[config.mk]
export PLATFORM = asap7
export DESIGN_NAME = imem_loader
export DESIGN_NICKNAME = d
export VERILOG_FILES = /design/src/rtl/loader_pkg.sv /design/src/rtl/loader_timer.sv /design/src/rtl/imem_loader.sv
export SDC_FILE = /design/constraint.sdc
export NUM_CORES = 1
export LEC_CHECK = 0
export ABC_CLOCK_PERIOD_IN_PS = 390
export BUFFER_PORTS_ARGS = -buffer_cell BUFx2_ASAP7_75t_R
export CAP_MARGIN = 25
export CORE_MARGIN = 1
export CORE_UTILIZATION = 50
export CORNER = TC
export CTS_BUF_LIST = BUFx4_ASAP7_75t_R BUFx8_ASAP7_75t_R
export CTS_CLUSTER_SIZE = 28
export DETAILED_ROUTE_END_ITERATION = 12
export PLACE_DENSITY = 0.73
export SYNTH_ARGS = -nofsm -noshare
export SYNTH_HDL_FRONTEND = slang
export SYNTH_HIERARCHICAL = 1
export SYNTH_MINIMUM_KEEP_SIZE = 0
export SYNTH_SLANG_ARGS = --single-unit
[constraint.sdc]
# times in ps, capacitances in fF
create_clock -name clk -period 390 [get_ports clk]
set_clock_uncertainty 5 [all_clocks]
set_input_delay 19.5 -clock clk [delete_from_list [all_inputs] [get_ports clk]]
set_output_delay 19.5 -clock clk [all_outputs]
set_load 1 [all_outputs]
[src/rtl/loader_pkg.sv]
// Shared types and constants for the instruction-memory loader.
// Frame layout: SYNC, ADDR, LEN, LEN data bytes, CSUM.
package loader_pkg;

  typedef enum logic [2:0] {
    StIdle,
    StAddr,
    StLen,
    StData,
    StCsum
  } state_e;

  localparam logic [7:0] SYNC_BYTE_DEFAULT = 8'hA5;

  localparam logic [1:0] ERR_NONE    = 2'b00;
  localparam logic [1:0] ERR_CSUM    = 2'b01;
  localparam logic [1:0] ERR_TIMEOUT = 2'b10;

  // A length byte of zero encodes a full 256-byte payload.
  function automatic logic [8:0] len_to_count(input logic [7:0] len);
    return (len == 8'd0) ? 9'd256 : {1'b0, len};
  endfunction

endpackage

[src/rtl/loader_timer.sv]
// Inter-byte timeout counter: counts idle cycles while enabled, flags expiry
// once the count has reached TIMEOUT_CYCLES-1 without being cleared.
module loader_timer #(
  parameter int unsigned TIMEOUT_CYCLES = 1024
) (
  input  logic clk,
  input  logic reset,
  input  logic clear,
  input  logic enable,
  output logic expire
);

  localparam int unsigned CntW = (TIMEOUT_CYCLES > 2) ? $clog2(TIMEOUT_CYCLES) : 1;
  localparam logic [CntW-1:0] CntMax = CntW'(TIMEOUT_CYCLES - 1);

  logic [CntW-1:0] cnt_q;

  always_ff @(posedge clk) begin
    if (reset || clear) begin
      cnt_q <= '0;
    end else if (enable && (cnt_q != CntMax)) begin
      cnt_q <= cnt_q + CntW'(1);
    end
  end

  // A byte arriving on the expiry cycle wins over the timeout.
  assign expire = enable && !clear && (cnt_q == CntMax);

endmodule

[src/rtl/imem_loader.sv]
// Instruction-memory writer: parses framed load packets from a byte stream,
// issues one registered write per data byte and releases the CPU on a good frame.
module imem_loader
  import loader_pkg::*;
#(
  parameter int unsigned ADDR_W         = 8,
  parameter int unsigned DATA_W         = 8,
  parameter logic [7:0]  SYNC_BYTE      = SYNC_BYTE_DEFAULT,
  parameter int unsigned TIMEOUT_CYCLES = 1024
) (
  input  logic              clk,
  input  logic              reset,
  input  logic              in_valid,
  input  logic [7:0]        in_data,
  output logic              in_ready,
  output logic              imem_w_en,
  output logic [ADDR_W-1:0] imem_w_addr,
  output logic [DATA_W-1:0] imem_w_data,
  output logic              cpu_hold,
  output logic              load_done,
  output logic              load_err,
  output logic [1:0]        err_code
);

  state_e            state_q;
  logic [ADDR_W-1:0] ptr_q;
  logic [7:0]        sum_q;
  logic [8:0]        remain_q;

  logic       accept;
  logic       timeout_expire;
  logic [7:0] csum_total;

  assign accept     = in_valid && in_ready;
  assign csum_total = sum_q + in_data;

  loader_timer #(
    .TIMEOUT_CYCLES(TIMEOUT_CYCLES)
  ) u_timer (
    .clk   (clk),
    .reset (reset),
    .clear (accept || (state_q == StIdle)),
    .enable(state_q != StIdle),
    .expire(timeout_expire)
  );

  always_ff @(posedge clk) begin
    if (reset) begin
      state_q     <= StIdle;
      ptr_q       <= '0;
      sum_q       <= '0;
      remain_q    <= '0;
      in_ready    <= 1'b0;
      imem_w_en   <= 1'b0;
      imem_w_addr <= '0;
      imem_w_data <= '0;
      cpu_hold    <= 1'b1;
      load_done   <= 1'b0;
      load_err    <= 1'b0;
      err_code    <= ERR_NONE;
    end else begin
      in_ready  <= 1'b1;
      imem_w_en <= 1'b0;
      load_done <= 1'b0;
      load_err  <= 1'b0;

      if (timeout_expire) begin
        // Already-written bytes stay; the CPU remains held.
        state_q  <= StIdle;
        load_err <= 1'b1;
        err_code <= ERR_TIMEOUT;
      end else if (accept) begin
        case (state_q)
          StIdle: begin
            if (in_data == SYNC_BYTE) begin
              state_q  <= StAddr;
              cpu_hold <= 1'b1;
              err_code <= ERR_NONE;
            end
          end
          StAddr: begin
            ptr_q   <= ADDR_W'(in_data);
            sum_q   <= in_data;
            state_q <= StLen;
          end
          StLen: begin
            remain_q <= len_to_count(in_data);
            sum_q    <= sum_q + in_data;
            state_q  <= StData;
          end
          StData: begin
            imem_w_en   <= 1'b1;
            imem_w_addr <= ptr_q;
            imem_w_data <= DATA_W'(in_data);
            ptr_q       <= ptr_q + ADDR_W'(1);
            sum_q       <= sum_q + in_data;
            remain_q    <= remain_q - 9'd1;
            if (remain_q == 9'd1) begin
              state_q <= StCsum;
            end
          end
          StCsum: begin
            if (csum_total == 8'd0) begin
              load_done <= 1'b1;
              cpu_hold  <= 1'b0;
            end else begin
              load_err <= 1'b1;
              err_code <= ERR_CSUM;
            end
            state_q <= StIdle;
          end
          default: state_q <= StIdle;
        endcase
      end
    end
  end

endmodule
==> flow_metrics.env <==
export IMPL_cts_tree="done"
export IMPL_p_leak_uw=0.0602
export IMPL_yosysTopAreaCellShare_pct=33.6
export IMPL_die_area_um2=151
export IMPL_grt_pass1_wl_um=1730
export IMPL_htree_levels=3
export IMPL_die_w_um=12.3
export IMPL_final_hold_viol_count=0
export IMPL_drtAntennaViolNets=0
export IMPL_place_area_um2=57.5
export IMPL_start_kind="flip-flop"
export IMPL_cap_violations=0
export IMPL_slew_headroom_pct=71.2
export IMPL_first_global_vias=3700
export IMPL_hp_start="reset"
export IMPL_syn_inst=442
export IMPL_gp_congestion=0.534
export IMPL_drt_vias_per_instance=7.15
export IMPL_p_per_area_nw_per_um2=5420
export IMPL_arrival_ps=421
export IMPL_vias=4046
export IMPL_coreArea_um2=102
export IMPL_yosysSeqAreaShare_pct=33.6
export IMPL_layout_drive_gt1_share_pct=37.8
export IMPL_syn_area_um2=53.0
export IMPL_fin_util_pct=57.9
export IMPL_wire_per_inst_um=1.89
export IMPL_root_buffer="BUFx4"
export IMPL_setup_violations=0
export IMPL_clk_latency_ps=61
export IMPL_yosysWarnings=33
export IMPL_cts_made_buffers=9
export IMPL_hp_class="in -> reg"
export IMPL_critPathRequiredTime_ps=431
export IMPL_ys_types=33
export IMPL_place_inst=547
export IMPL_start_util_pct=51.7
export IMPL_path_clk_slew_ps=20
export IMPL_wl_um=1070
export IMPL_num_fill_cells=549
export IMPL_grt_use_total_pct=8.82
export IMPL_grt_start_max_net_pins=36
export IMPL_synth_nets=454
export IMPL_synth_largest_area_cell="DFFHQNx1"
export IMPL_finalNetCount=501
export IMPL_worstPathMaxFanout=22
export IMPL_finalMaxSlewViolations=0
export IMPL_power_uw=322
export IMPL_status="finished clean"
export IMPL_dpl_hpwl_um=768
export IMPL_max_freq_mhz=2640
export IMPL_ys_ff_latch=61
export IMPL_final_common_cell="INVx1"
export IMPL_dr_pass1_iters=3
export IMPL_final_area_um2=59.3
export IMPL_clockBufferDepth=2
export IMPL_cts_sinks=61
export IMPL_initialDrtViolationCount=130
export IMPL_io_buffers=33
export IMPL_worst_pin_slew_ps=92.1
export IMPL_final_min_clock_period_ps=379
export IMPL_drc=0
export IMPL_period_share_pct=97.3
export IMPL_rsz0062_at_grt="false"
export IMPL_num_rows=37
export IMPL_syn_avg_cell_area_um2=0.120
export IMPL_startpoint="state_q[0]"
export IMPL_ir_worst_vdd_mv=2.52
export IMPL_syn2layout_area_growth_pct=11.9
export IMPL_dieHeight_um=12.3
export IMPL_grt_overflow_total=0
export IMPL_fin_setup_tns_ps=0
export IMPL_layout_common_cells="INVx1, DFFHQNx1, AO21x1"
export IMPL_r2r_start="state_q[0]"
export IMPL_crit_type="reg -> reg"
export IMPL_synth_area_leaders="DFFHQNx1, AO21x1, OA211x2, INVx1, OA21x2"
export IMPL_endpoint_kind="flip-flop"
export IMPL_final_cell_count_no_fill=566
export IMPL_antenna_cells=0
export IMPL_top_level_ports=34
[layout make-up]
cell class / instances / area, µm² / share of cell area, %
clock buffer: 11 / 1.12 / 1.89
clock inverter: 3 / 0.175 / 0.295
inverter: 66 / 2.95 / 4.96
multi-input combinational: 291 / 30.4 / 51.2
sequential: 61 / 17.8 / 30.0
tap: 74 / 2.16 / 3.64
timing repair buffer: 60 / 4.78 / 8.06
[registers in the layout, indices dropped and copies added, names as in the netlist]
register,flops
imem_w_en,1
imem_w_addr,8
remain_q,9
load_err,1
state_q,3
load_done,1
cpu_hold,1
ptr_q,8
imem_w_data,8
sum_q,8
u_timer/cnt_q,10
err_code,2
in_ready,1
[where the power goes]
part | internal [µW] | switching, µW | leakage [µW]
sequential | 184 | 0.0631 | 0.0133
combinational | 8.76 | 12.9 | 0.0454
clock | 52.2 | 63.2 | 0.00147
[worst max-delay path, stage by stage (launching register included)]
cell	delay (ps)
DFFHQNx1	57
AND3x1	38
INVx1	15
INVx2	18
OR3x1	30
NOR3x1	26
OR4x1	58
BUFx6f	35
OR4x1	41
AO21x1	24
AOI21x1	12
[timing repair]
item	in CTS	in global routing
hold buffers	3	0
gates resized for setup	1	3
setup buffers	1	1
gates cloned	0	0
setup endpoints to repair	1	21
hold endpoints to repair	11	0
pin swaps	2	6
[layer usage]
metal,track usage (%),wire (µm),vias to the layer above
M7,0,0,-
M6,0,0,0
M5,2.45,25,0
M4,2.53,106,29
M3,18.1,532,222
M2,19.8,402,2166
M1,-,-,1629
[stage by stage]
step	setup WS (ps)	hold slack, ps
after floorplan	-28.3	33.9
after global placement	1.38	50.7
after detailed placement	-2.61	51.9
after CTS	1.99	3.88
after global routing	0.881	4.92
final	10.6	5.08
[path summary, 6_finish.rpt]
path | slack, ps | end | depth (start not counted)
max reg2reg | 11 | ptr_q[5] | 10
min | 5 | remain_q[2] | 3
max | 11 | ptr_q[5] | 10
min reg2reg | 52 | u_timer/cnt_q[9] | 1
[cell families (layout without fill, tap and decap cells)]
group	Yosys count	in the layout	synth area share [%]
buf+inv	90	140	9.35
flops	61	61	33.6
fa+ha+maj	5	5	1.38
simple gates	134	134	23.0
xor+xnor	13	13	3.99
compound gates	139	139	28.7
[cell usage after synthesis]
cell type	instances
AND2x2	26
AND3x1	28
AND4x1	3
AO21x1	40
AO221x1	4
AO22x1	8
AO22x2	1
AO32x1	4
AOI211x1	1
AOI21x1	12
AOI22x1	3
BUFx2	20
BUFx6f	4
DFFHQNx1	61
FAx1	1
INVx1	64
INVx2	2
MAJx2	4
NAND2x1	18
NOR2x1	11
NOR3x1	2
OA211x2	29
OA21x2	27
OA22x2	1
OAI21x1	5
OAI22x1	4
OR2x2	6
OR3x1	26
OR4x1	7
OR5x1	7
XNOR2x1	2
XNOR2x2	7
XOR2x2	4
No activity file was read; power rests on OpenSTA's default activity.
